--- src/rtl/summation_scheduler.sv ---
// ---------------------------------------------------------------------------
// summation_scheduler
//
// Purpose:
//   Shares one summation engine (sum of i for i = 1..N) among NUM_REQ
//   requesters. A round-robin arbiter accepts one request at a time. The
//   scheduler issues a single-cycle start to the engine and waits for its
//   done pulse, giving up after TIMEOUT cycles. It then returns the result,
//   tagged with the requester id, through a held valid/ready response.
//   A request with N == 0 bypasses the engine and answers 0 directly.
//
// Parameters:
//   NUM_REQ  number of requesters (power of two, >= 2)
//   N_W      width of N
//   SUM_W    width of the sum (>= 2*N_W-1)
//   TIMEOUT  maximum number of WAIT cycles before a request is aborted
//
// Ports:
//   clock      in   rising-edge clock
//   reset_n    in   synchronous active-low reset
//   req_valid  in   [NUM_REQ]        per-requester request valid
//   req_n      in   [NUM_REQ*N_W]    per-requester N, requester k at [k*N_W +: N_W]
//   req_ready  out  [NUM_REQ]        one-hot grant, combinational, only in IDLE
//   eng_start  out                   one-cycle start pulse to the engine
//   eng_n      out  [N_W]            N presented to the engine
//   eng_done   in                    engine completion pulse
//   eng_sum    in   [SUM_W]          engine result, valid with eng_done
//   rsp_valid  out                   response valid
//   rsp_id     out  [log2(NUM_REQ)]  owner of the response
//   rsp_sum    out  [SUM_W]          result
//   rsp_err    out                   request timed out
//   rsp_ready  in                    response accept
//   busy       out                   high in every state except IDLE
// ---------------------------------------------------------------------------
module summation_scheduler #(
    parameter int NUM_REQ = 4,
    parameter int N_W     = 4,
    parameter int SUM_W   = 7,
    parameter int TIMEOUT = 32
) (
    input  logic                       clock,
    input  logic                       reset_n,
    input  logic [NUM_REQ-1:0]         req_valid,
    input  logic [NUM_REQ*N_W-1:0]     req_n,
    output logic [NUM_REQ-1:0]         req_ready,
    output logic                       eng_start,
    output logic [N_W-1:0]             eng_n,
    input  logic                       eng_done,
    input  logic [SUM_W-1:0]           eng_sum,
    output logic                       rsp_valid,
    output logic [$clog2(NUM_REQ)-1:0] rsp_id,
    output logic [SUM_W-1:0]           rsp_sum,
    output logic                       rsp_err,
    input  logic                       rsp_ready,
    output logic                       busy
);

    localparam int ID_W  = $clog2(NUM_REQ);
    // One spare bit so TIMEOUT-1 is always representable.
    localparam int TMR_W = $clog2(TIMEOUT) + 1;

    localparam logic [1:0] S_IDLE  = 2'd0;
    localparam logic [1:0] S_ISSUE = 2'd1;
    localparam logic [1:0] S_WAIT  = 2'd2;
    localparam logic [1:0] S_RESP  = 2'd3;

    logic [1:0]       r_state;
    logic [ID_W-1:0]  r_ptr;
    logic [TMR_W-1:0] r_timer;
    logic [ID_W-1:0]  r_id;
    logic [N_W-1:0]   r_n;
    logic [SUM_W-1:0] r_sum;
    logic             r_err;

    logic             w_grant_vld;
    logic [ID_W-1:0]  w_grant_id;
    logic [ID_W-1:0]  w_scan_idx;
    logic [N_W-1:0]   w_sel_n;
    logic             w_accept;
    logic             w_timeout;

    // Round-robin search: walk the requesters starting at r_ptr. NUM_REQ is
    // a power of two, so the ID_W-bit add wraps modulo NUM_REQ by itself.
    // The first valid requester found wins.
    always_comb begin
        w_grant_vld = 1'b0;
        w_grant_id  = '0;
        w_scan_idx  = '0;
        for (int i = 0; i < NUM_REQ; i++) begin
            w_scan_idx = r_ptr + ID_W'(i);
            if (!w_grant_vld && req_valid[w_scan_idx]) begin
                w_grant_vld = 1'b1;
                w_grant_id  = w_scan_idx;
            end
        end
    end

    // Grants exist only in IDLE. They are forced off while reset is held,
    // so nothing can handshake in a cycle that the reset edge will discard.
    always_comb begin
        req_ready = '0;
        if (reset_n && (r_state == S_IDLE) && w_grant_vld) begin
            req_ready = NUM_REQ'(1) << w_grant_id;
        end
    end

    assign w_accept  = reset_n && (r_state == S_IDLE) && w_grant_vld;
    assign w_sel_n   = req_n[w_grant_id*N_W +: N_W];
    assign w_timeout = (r_timer == TMR_W'(TIMEOUT - 1));

    // Main control. The request (id, N) is latched only at the handshake,
    // so later changes to req_n do not matter. In WAIT, a done pulse is
    // checked before the timeout, so done wins when both happen in the
    // same cycle. eng_done is looked at in no other state. That is how
    // late or stray pulses get dropped.
    always_ff @(posedge clock) begin
        if (!reset_n) begin
            r_state <= S_IDLE;
            r_ptr   <= '0;
            r_timer <= '0;
            r_id    <= '0;
            r_n     <= '0;
            r_sum   <= '0;
            r_err   <= 1'b0;
        end else begin
            case (r_state)
                S_IDLE: begin
                    if (w_accept) begin
                        r_id  <= w_grant_id;
                        r_n   <= w_sel_n;
                        r_ptr <= w_grant_id + 1'b1;
                        if (w_sel_n == '0) begin
                            r_sum   <= '0;
                            r_err   <= 1'b0;
                            r_state <= S_RESP;
                        end else begin
                            r_state <= S_ISSUE;
                        end
                    end
                end
                S_ISSUE: begin
                    r_timer <= '0;
                    r_state <= S_WAIT;
                end
                S_WAIT: begin
                    if (eng_done) begin
                        r_sum   <= eng_sum;
                        r_err   <= 1'b0;
                        r_state <= S_RESP;
                    end else if (w_timeout) begin
                        r_sum   <= '0;
                        r_err   <= 1'b1;
                        r_state <= S_RESP;
                    end else begin
                        r_timer <= r_timer + 1'b1;
                    end
                end
                S_RESP: begin
                    if (rsp_ready) begin
                        r_state <= S_IDLE;
                    end
                end
                default: begin
                    r_state <= S_IDLE;
                end
            endcase
        end
    end

    // The response fields come straight from the registers. They cannot
    // change while in RESP, so they stay stable under backpressure.
    assign eng_start = (r_state == S_ISSUE);
    assign eng_n     = r_n;
    assign rsp_valid = (r_state == S_RESP);
    assign rsp_id    = r_id;
    assign rsp_sum   = r_sum;
    assign rsp_err   = r_err;
    assign busy      = (r_state != S_IDLE);

endmodule

--- config.mk ---
export PLATFORM = ihp-sg13g2
export DESIGN_NAME = summation_scheduler
export DESIGN_NICKNAME = d
export VERILOG_FILES = /design/src/rtl/summation_scheduler.sv
export SDC_FILE = /design/constraint.sdc
export NUM_CORES = 1
export LEC_CHECK = 0
export ABC_AREA = 1
export BUFFER_PORTS_ARGS = -buffer_cell sg13g2_buf_4
export CAP_MARGIN = 20
export CORE_UTILIZATION = 45
export DETAILED_ROUTE_END_ITERATION = 10
export PLACE_DENSITY_LB_ADDON = 0.05
export SETUP_SLACK_MARGIN = 0.2
export SLEW_MARGIN = 5
export SYNTH_ARGS = -nofsm -noshare
export SYNTH_HDL_FRONTEND = slang
export SYNTH_SLANG_ARGS = --single-unit
--- constraint.sdc ---
create_clock -name clock -period 1.8 [get_ports clock]
set_clock_uncertainty 0.2 [all_clocks]
set_input_delay 0.09 -clock clock [delete_from_list [all_inputs] [get_ports clock]]
set_output_delay 0.09 -clock clock [all_outputs]
set_load 0.02 [all_outputs]
==> results of run 1 <==
[power by group through the flow]
stage / combinational (uW) / clock [uW] / sequential (uW)
CTS: 1870 / 217 / 934
finish: 2180 / 212 / 936
floorplan: 948 / 0 / 970
global placement: 1500 / 0 / 940
global route: 2390 / 236 / 944
detailed placement: 1500 / 0 / 941
[cell usage in the layout, fill, tap and decap left out, drive strengths merged, types with 6 or more instances in the layout]
cell type and n:
a21oi 25, buf 106, dfrbpq 24, dlygate4sd3 14
inv 27, nand2 63, nand3 6, nor2 34
nor2b 8, nor3 15, o21ai 7, tiehi 24
[timing repair]
item                                    CTS  global route
resized for setup                        31            32
endpoints found under the hold margin    16             0
endpoints found under the setup margin   17            27
setup buffers                            11            10
pin swaps                                13            20
hold buffers                             14             0
[worst reg2reg max path, delay by kind of cell (launching register included)]
kind                   cells  stage delay [ps]
AO/OA/AOI/OAI              1               50
buffers and inverters      3              220
flip-flops                 1              200
AND/OR/NAND/NOR           15             1170
[metrics by stage]
| stage | total power [uW] | util |
|---|---|---|
| after floorplan | 1920 | - |
| after global placement | 2440 | 0.654 |
| after detailed placement | 2440 | 0.654 |
| after CTS | 3020 | 0.746 |
| after global routing | 3570 | 0.781 |
| final | 3330 | 0.781 |
[routing by layer]
metal	share of wire	vias up	track usage
Metal1	-	975	-
Metal2	0.60	760	0.204
Metal3	0.37	41	0.103
Metal4	0.031	0	0
Metal5	0	-	0
[cell type report]
| type | instances | area [sq um] |
|---|---|---|
| Clock buffer | 5 | 72.6 |
| Fill cell | 271 | 1300 |
| Inverter | 27 | 169 |
| Multi-Input combinational cell | 164 | 1610 |
| Sequential cell | 24 | 1180 |
| Tie cell | 24 | 174 |
| Timing Repair Buffer | 115 | 1450 |
[worst min path at each step]
stage | start | to | slack (ps)
global placement | r_timer[5]$_SDFFE_PN0P_ | r_timer[5]$_SDFFE_PN0P_ | 70
finish | req_n[15] | eng_n[3]$_SDFFE_PN0P_ | 80
CTS | req_n[7] | eng_n[3]$_SDFFE_PN0P_ | 80
floorplan | reset_n | eng_n[0]$_SDFFE_PN0P_ | -20
detailed placement | r_timer[5]$_SDFFE_PN0P_ | r_timer[5]$_SDFFE_PN0P_ | 80
global route | req_n[7] | eng_n[3]$_SDFFE_PN0P_ | 90
[kinds of logic (layout without fill, tap and decap cells)]
kind of cell,Yosys count,in the layout,share of synthesized area
buffers and inverters,31,147,0.0788
AND/OR/NAND/NOR,128,128,0.375
flip-flops,24,24,0.418
XOR/XNOR,2,2,0.0103
other,1,24,0.00258
AO/OA/AOI/OAI,34,34,0.115
[registers in the layout, summed over array words and instances (netlist names)]
name     count
rsp_sum      7
r_timer      6
eng_n        4
r_ptr        2
r_state      2
rsp_id       2
rsp_err      1
==> reports/qor.txt, run 1 <==
clock share of power: 0.064
top cells by area, synth: dfrbpq_1 42%, nand2_1 14%, nor2_1 7.7%
relative slew slack: 0.873
initial core utilization: 0.472
placed cells: 319
Logic pwr share: 0.655
Total Routing Usage GR: 0.0735
Die ar.: 13000 sq um
Pint: 2020 uW
Pleak: 0.121 uW
crit end category: register
RSZ-0062 raised after global routing: true
drt wl/cell: 19.4 microns
Port Buf Inserts: 51
final HPWL from detailed placement: 4.94 mm
Reg clk slew, reported paths: 50 ps
Top cell by count, worst path: nand2_2
critical path peak fanout: 8
nature of the critical path startpoint: register
slew of the pin with the lowest slew margin: 318 ps
CP top delay family: simple AND/OR/NAND/NOR gates
share of layout cells above drive strength 1: 0.384
Setup TNS: -1180 ps
# setup viols final: 10
Worst IR Drop VDD: 11000 uV
power per cell area: 716 nW/um^2
first-pass GRT wire length: 10.6 mm
Metal2 WL: 4.20 mm
TritonCTS clock tree: built
Max clock buf depth: 2
Area growth syn-to-layout: 65.3%
r2r startpoint: r_ptr[0]$_SDFFE_PN0P_
top cell type's share of synthesized area: 0.418
Worst EP required: 1670 ps
Place WS: -150 ps
Boundary Pins: 52
CP max stage delay: 200 ps
final worst setup slack: -141 ps
# clock sinks: 24
worst path cell trace: buf_8 -> inv_8 -> nand2_2 -> nand2_2 -> nor2_2 -> nand4_1 -> nand2_1 -> nor2b_2 -> nand2_2 -> nor2b_1 -> nor2_1 -> nand2_2 -> nor2_2 -> nand3_1 -> nand2_2 -> nand2_2 -> buf_8 -> nand2_1 -> a21oi_1
wirelength, routed: 6.96 mm
CTS Root Cell: buf_4
sw frac: 0.393
routed via count: 1776
Buffers & Inverters on Critical Path: 3
initial DRC count: 69
predominant post-synthesis flop cell: dfrbpq_1
failing checks: negative setup slack
Core Area: 5950 sq um
maximum clock frequency: 515 MHz
largest net degree at the start of global routing: 9
# Taps: 0
Hold Path Class: primary input to register
Critical Path End: rsp_sum[2]$_SDFFE_PN0P_
Worst Setup SP: r_ptr[0]$_SDFFE_PN0P_
vias in the first global route: 1771
syn_area_per_cell: 12.8 sq um
FF+latch count, synth: 24
Final Hold Viols: 0
Psw: 1310 uW
max-slew violations: 0
most frequent cell after synthesis: nand2_1
Synth Instances: 220
global placer's final weighted congestion: 0.488
share of the clock period used by the worst path: 1.08
Post-Syn Area: 2810 sq um
Antenna Cells: 0
WHS Path Cells: 6
top cells by count, synth: 53 x nand2_1, 30 x nor2_1, 26 x inv_1
WL Metal3: 2.54 mm
CTS buffer count: 5
CTS H-tree lvls: 2
CP Depth: 19
pins over their fanout limit: 0
Metal4 wire length: 215 microns
Sequential Power Share: 0.282
Setup CP Type: register to register
status: finished, violations left
R2R setup slack: -140 ps
placed inst area: 3890 sq um
min Tclk post-route: 1940 ps
Warnings, synthesis: 1
Yosys cell types: 25
Crit-path slowest cell: dfrbpq_2
Design Area, Final: 4650 sq um
leading area contributor after synthesis: dfrbpq_1
CP arrival: 1810 ps
Max-cap violations: 0
initial antenna violation count: 0
width of the die: 114 microns
First-pass DRT Iterations: 4
Die Height: 114 microns
# rows: 20
fin cells: 359
Via density: 4.95
reg-to-reg endpoint: rsp_sum[2]$_SDFFE_PN0P_
clock network latency to the later pin of the worst-skew pair: 190 ps
sequential area share after synthesis: 0.418
final-stage net count: 392
global route total overflow: 0
Antenna Violating Nets Remaining: 0
worst hold margin: 81.4 ps
DRC viols: 0
r2r worst-path depth: 19
(Power assumes the default switching activity.)
==> run 2, diff against run 1 <==
- clock period: 1.8 -> 2.1 ns (I/O delays scaled with it)
==> reports/qor.txt, run 2 (synthesized netlist as in run 1, its figures left out) <==
min Tclk post-route: 1950 ps
nature of the critical path startpoint: register
# rows: 20 (unchanged)
Place WS: 73.9 ps (+224 ps)
Antenna Cells: 0 (unchanged)
post-layout power: 2430 uW (-27%)
global placer's final weighted congestion: 0.487 (-0.29%)
initial antenna violation count: 0 (unchanged)
Crit-path slowest cell: dfrbpq_2
CP max stage delay: 250 ps (+50 ps)
CP top delay family: buffers and inverters
Worst IR Drop VDD: 5580 uV (-49%)
share of the clock period used by the worst path: 0.928
CTS Root Cell: buf_4
CP arrival: 1640 ps (-170 ps)
share of layout cells above drive strength 1: 0.279 (-0.105)
# setup viols final: 0 (-10)
Max clock buf depth: 2 (unchanged)
largest net degree at the start of global routing: 9 (unchanged)
Setup TNS: 0 ps (+1180 ps)
Area growth syn-to-layout: 49.8%
commonest cells after routing, fill and taps aside: 56 x buf_4, 45 x nand2_1, 29 x buf_1
initial DRC count: 69 (unchanged)
most common cell after layout, fill and taps aside: buf_4
initial core utilization: 0.472 (unchanged)
maximum clock frequency: 513 MHz
wirelength, routed: 6.22 mm (-11%)
pins over their fanout limit: 0 (unchanged)
Max-cap violations: 0 (unchanged)
global route total overflow: 0 (unchanged)
status: complete, no violations
TritonCTS clock tree: built
Core Area: 5950 sq um (unchanged)
Setup CP Type: register to output pin
vias in the first global route: 1670 (-5.7%)
slew of the pin with the lowest slew margin: 289 ps (-29.0 ps)
Top cell by count, worst path: buf_1
Pleak: 0.136 uW (+13%)
Final Hold Viols: 0 (unchanged)
Worst EP required: 1790 ps (+120 ps)
first-pass GRT wire length: 9.72 mm (-8.0%)
critical path peak fanout: 8 (unchanged)
Antenna Violating Nets Remaining: 0 (unchanged)
Total Routing Usage GR: 0.0682 (-0.00524)
crit end category: output pin
# clock sinks: 24 (unchanged)
Port Buf Inserts: 51 (unchanged)
max-slew violations: 0 (unchanged)
routed via count: 1654 (-6.9%)
Buffers & Inverters on Critical Path: 8 (+5)
# Taps: 0 (unchanged)
Via density: 4.91 (-0.79%)
Metal2 WL: 3.69 mm (-12%)
final worst setup slack: 151 ps (+292 ps)
worst path cell trace: nand2_1 -> a21oi_2 -> nor2_1 -> nor2_1 -> nand3_1 -> buf_1 -> buf_1 -> buf_1 -> buf_1 -> buf_1 -> buf_1 -> buf_1 -> nor2_2 -> buf_8
final-stage net count: 370 (-5.6%)
final HPWL from detailed placement: 4.63 mm (-6.4%)
CTS buffer count: 5 (unchanged)
Boundary Pins: 52 (unchanged)
CTS H-tree lvls: 2 (unchanged)
clock network latency to the later pin of the worst-skew pair: 200 ps (about the same)
Metal4 wire length: 75 microns (-65%)
First-pass DRT Iterations: 6 (+2)
relative slew slack: 0.885 (+0.0116)
Die ar.: 13000 sq um (unchanged)
WL Metal3: 2.46 mm (-3.4%)
Die Height: 114 microns (unchanged)
width of the die: 114 microns (unchanged)
DRC viols: 0 (unchanged)
RSZ-0062 raised after global routing: true
drt wl/cell: 18.4 microns (-4.8%)
max reg flops: 7 (unchanged)
power per cell area: 576 nW/um^2 (-19%)
Hold Path Class: primary input to register
Reg clk slew, reported paths: 50 ps (about the same)
==> run 2: changes by cell type in the layout (fill, tap and decap cells not counted), moves of 8 or more <==
cell     change
buf_1       -10
nand2_1     +10
nand2_2     -10
nor2_1       +8
nor2_2       -8
==> run 2: timing repair <==
action,in CTS,in global routing
endpoints found under the hold margin,18,0
endpoints found under the setup margin,9,11
setup buffers,16,8
resized for setup,7,13
pin swaps,6,8
hold buffers,10,0
==> run 2: worst paths after layout <==
kind | slack (ps) | start | endpoint | depth (start not counted)
worst max-delay path | 150 | r_ptr[0]$_SDFFE_PN0P_ | req_ready[1] | 14
worst min-delay path | 40 | req_n[7] | eng_n[3]$_SDFFE_PN0P_ | 5
worst min register to register | 80 | r_timer[3]$_SDFFE_PN0P_ | r_timer[3]$_SDFFE_PN0P_ | 2
worst max register to register | 190 | r_ptr[0]$_SDFFE_PN0P_ | rsp_sum[0]$_SDFFE_PN0P_ | 16
==> run 2: power by group <==
part | internal (uW) | switching, uW | total [uW]
clock | 87.9 | 101 | 189
combinational | 631 | 801 | 1430
sequential | 755 | 52.4 | 807
total | 1470 | 954 | 2430
==> run 2: tightest hold or removal path, delay by kind of cell <==
kind                   cells  cell delay, ps
and+or+nand+nor            3             180
AOI/OAI and AO/OA          1              70
buffers and inverters      1              60
==> run 2: per-stage QoR <==
stage                     area, sq um  instances  utilization  hold WS (ps)
after CTS                        4100        329        0.689          42.1
after global routing             4210        337        0.708          53.0
after floorplan                  2980        243            -         -7.93
after detailed placement         3710        298        0.624          76.6
after global placement           3710        298        0.624          71.8
final                            4210        337        0.708          40.7
==> run 2: cell type report <==
cell class	instances	area (sq um)
flip-flops and latches	24	1180
tie cells	24	174
multi-input cells	164	1460
repair buffers	93	1170
clock buffers	5	72.6
fillers	312	1740
inverters	27	152
==> run 2: metal layers <==
layer,vias to the layer above,part of all wire,track usage
Metal1,928,-,-
Metal2,703,0.59,0.181
Metal3,23,0.39,0.101
Metal4,0,0.012,0
Metal5,-,0,0
==> run 3, diff against run 2 <==
- ABC_AREA: 1 -> not set
- CELL_PAD_IN_SITES_DETAIL_PLACEMENT: not set -> 2
- CELL_PAD_IN_SITES_GLOBAL_PLACEMENT: not set -> 2
- CORE_UTILIZATION: 45 -> 31
- SKIP_LAST_GASP: not set -> 1
==> reports/qor.txt, run 3 <==
hold path endpoint: eng_n[0]$_SDFFE_PN0P_
Post-Syn Area: 2500 sq um (-11%)
TritonCTS clock tree: built
DRC viols: 0 (unchanged)
Place WS: 124 ps (+50.2 ps)
most frequent cell after synthesis: nand2_1
vias in the first global route: 1499 (-10%)
Metal2 WL: 3.86 mm (+4.8%)
Via density: 5.26 (+7.2%)
pins over their fanout limit: 0 (unchanged)
most common cell after layout, fill and taps aside: buf_4
Antenna Violating Nets Remaining: 0 (unchanged)
final HPWL from detailed placement: 5.30 mm (+15%)
RSZ-0062 raised after global routing: false
status: complete, no violations
Die ar.: 15600 sq um (+20%)
Worst EP required: 1970 ps (+180 ps)
WL Metal3: 2.58 mm (+5.1%)
R2R setup slack: 400 ps (+210 ps)
Die Height: 125 microns (+9.4%)
final worst setup slack: 401 ps (+250 ps)
maximum clock frequency: 588 MHz (+15%)
largest family of logic cells by synthesized area: simple AND/OR/NAND/NOR gates
Pleak: 0.269 uW (+97%)
hold path start: req_n[4]
width of the die: 125 microns (+9.4%)
Core Area: 7760 sq um (+30%)
sequential area share after synthesis: 0.471 (+0.0526)
clock network latency to the later pin of the worst-skew pair: 200 ps (about the same)
Yosys cell types: 27 (+8.0%)
# rows: 23 (+15%)
Synth Instances: 165 (-25%)
power per cell area: 322 nW/um^2 (-44%)
Setup TNS: 0 ps (unchanged)
wirelength, routed: 6.48 mm (+4.2%)
crit end category: register
Total Routing Usage GR: 0.0586 (-0.00966)
r2r worst-path depth: 9 (-7)
FF+latch count, synth: 24 (unchanged)
Highest Signal Layer: Metal4
Compound-Gate Fraction of Synth Area: 0.137 (+0.0224)
Warnings, synthesis: 1 (unchanged)
Simple-Gate Fraction of Synth Area: 0.225 (-0.150)
initial core utilization: 0.322 (-0.151)
Final Hold Viols: 0 (unchanged)
# setup viols final: 0 (unchanged)
CTS buffer count: 5 (unchanged)
largest net degree at the start of global routing: 9 (unchanged)
initial antenna violation count: 0 (unchanged)
top cells by count, synth: 26 x nand2_1, 24 x dfrbpq_1, 20 x o21ai_1
commonest cells after routing, fill and taps aside: 56 x buf_4, 26 x nand2_1, 24 x dfrbpq_1, 24 x tiehi, 20 x o21ai_1
Area growth syn-to-layout: 48.3%
min Tclk post-route: 1700 ps (-250 ps)
global placer's final weighted congestion: 0.486 (about the same)
Max clock buf depth: 2 (unchanged)
leading area contributor after synthesis: dfrbpq_1
routed via count: 1379 (-17%)
final-stage net count: 295 (-20%)
share of the clock period used by the worst path: 0.809 (-0.119)
share of layout cells above drive strength 1: 0.237 (-0.0423)
CP arrival: 1570 ps (-70 ps)
syn_area_per_cell: 15.1 sq um (+18%)
first-pass GRT wire length: 10.0 mm (+3.0%)
nature of the critical path startpoint: register
relative slew slack: 0.905 (+0.0200)
Antenna Cells: 0 (unchanged)
predominant post-synthesis flop cell: dfrbpq_1
Worst IR Drop VDD: 2640 uV (-53%)
reg-to-reg endpoint: rsp_sum[0]$_SDFFE_PN0P_
Boundary Pins: 52 (unchanged)
area share of xor/xnor cells in the synthesized design: 0.0116 (+0.00130)
Metal4 wire length: 35 microns (-53%)
Max-cap violations: 0 (unchanged)
CTS H-tree lvls: 2 (unchanged)
top cells by area, synth: dfrbpq_1 47%, nand2_1 7.6%, o21ai_1 7.3%
First-pass DRT Iterations: 3 (-3)
top cell type's share of synthesized area: 0.471 (+0.0526)
CTS Root Cell: buf_4
WHS Path Cells: 4 (-1)
drt wl/cell: 24.7 microns (+34%)
Reg clk slew, reported paths: 50 ps (about the same)
Port Buf Inserts: 51 (unchanged)
initial DRC count: 51 (-26%)
# clock sinks: 24 (unchanged)
mux contribution to synthesized area: 0.0756 (+0.0756)
max-slew violations: 0 (unchanged)
Hold Path Class: primary input to register
global route total overflow: 0 (unchanged)
# Taps: 0 (unchanged)
Setup CP Type: register to register
critical path peak fanout: 8 (unchanged)
slew of the pin with the lowest slew margin: 239 ps (-50.1 ps)
r2r startpoint: r_ptr[0]$_SDFFE_PN0P_
max reg flops: 7 (unchanged)
-- run 3: worst max-delay path by stage --
stage	start	endpoint	slack, ps	cells past startpoint
floorplan	r_ptr[0]$_SDFFE_PN0P_	rsp_err$_SDFFE_PN0P_	540	9
finish	r_ptr[0]$_SDFFE_PN0P_	rsp_sum[0]$_SDFFE_PN0P_	400	9
global placement	r_ptr[0]$_SDFFE_PN0P_	rsp_sum[6]$_SDFFE_PN0P_	220	7
global route	reset_n	req_ready[0]	280	8
CTS	r_ptr[0]$_SDFFE_PN0P_	rsp_sum[0]$_SDFFE_PN0P_	250	8
detailed placement	r_ptr[0]$_SDFFE_PN0P_	rsp_sum[0]$_SDFFE_PN0P_	120	7
-- run 3: cell families after synthesis --
group | count (synthesis)
AOI/OAI and AO/OA | 35
other | 1
DFF | 24
and+or+nand+nor | 68
muxes | 6
buffers and inverters | 29
xor gates and xnor gates | 2
-- run 3: critical path, stage by stage, from the launching register on --
cell	delay [ps]
dfrbpq_1	200
nand2b_1	120
and2_1	90
a22oi_1	80
buf_2	130
mux4_1	240
or4_1	230
a22oi_1	120
buf_8	120
o21ai_1	60
-- run 3: layout make-up --
class / count / area [sq um]
Fill cell: 522 / 4060
Multi-Input combinational cell: 111 / 1120
Clock buffer: 5 / 72.6
Timing Repair Buffer: 78 / 1050
Sequential cell: 24 / 1180
Tie cell: 24 / 174
Inverter: 20 / 111
-- run 3: where the power goes --
part	switching [uW]	internal (uW)	total (uW)
clock	104	88.0	192
combinational	150	160	310
sequential	16.1	673	689
total	269	921	1190
-- run 3: per-stage QoR --
stage | hold slack [ps] | util | total power [uW] | instance area, sq um | cells
2_1_floorplan | -8.54 | - | 861 | 2660 | 188
3_3_place_gp | 64.5 | 0.436 | 970 | 3390 | 239
3_5_place_dp | 71.2 | 0.436 | 979 | 3390 | 239
4_1_cts | 69.4 | 0.470 | 1190 | 3650 | 255
5_1_grt | 77.6 | 0.477 | 1250 | 3700 | 262
6_report | 80.7 | 0.477 | 1190 | 3700 | 262
-- run 3: what timing repair did --
item,in CTS,in global routing
resized for setup,0,0
endpoints found under the hold margin,16,0
pin swaps,1,2
endpoints found under the setup margin,8,9
setup buffers,1,7
hold buffers,10,0
-- run 3: per-layer routing --
metal / global-route usage / vias to the layer above
Metal2: 0.158 / 620
Metal3: 0.0855 / 10
Metal1: - / 749
Metal5: 0 / -
Metal4: 0 / 0
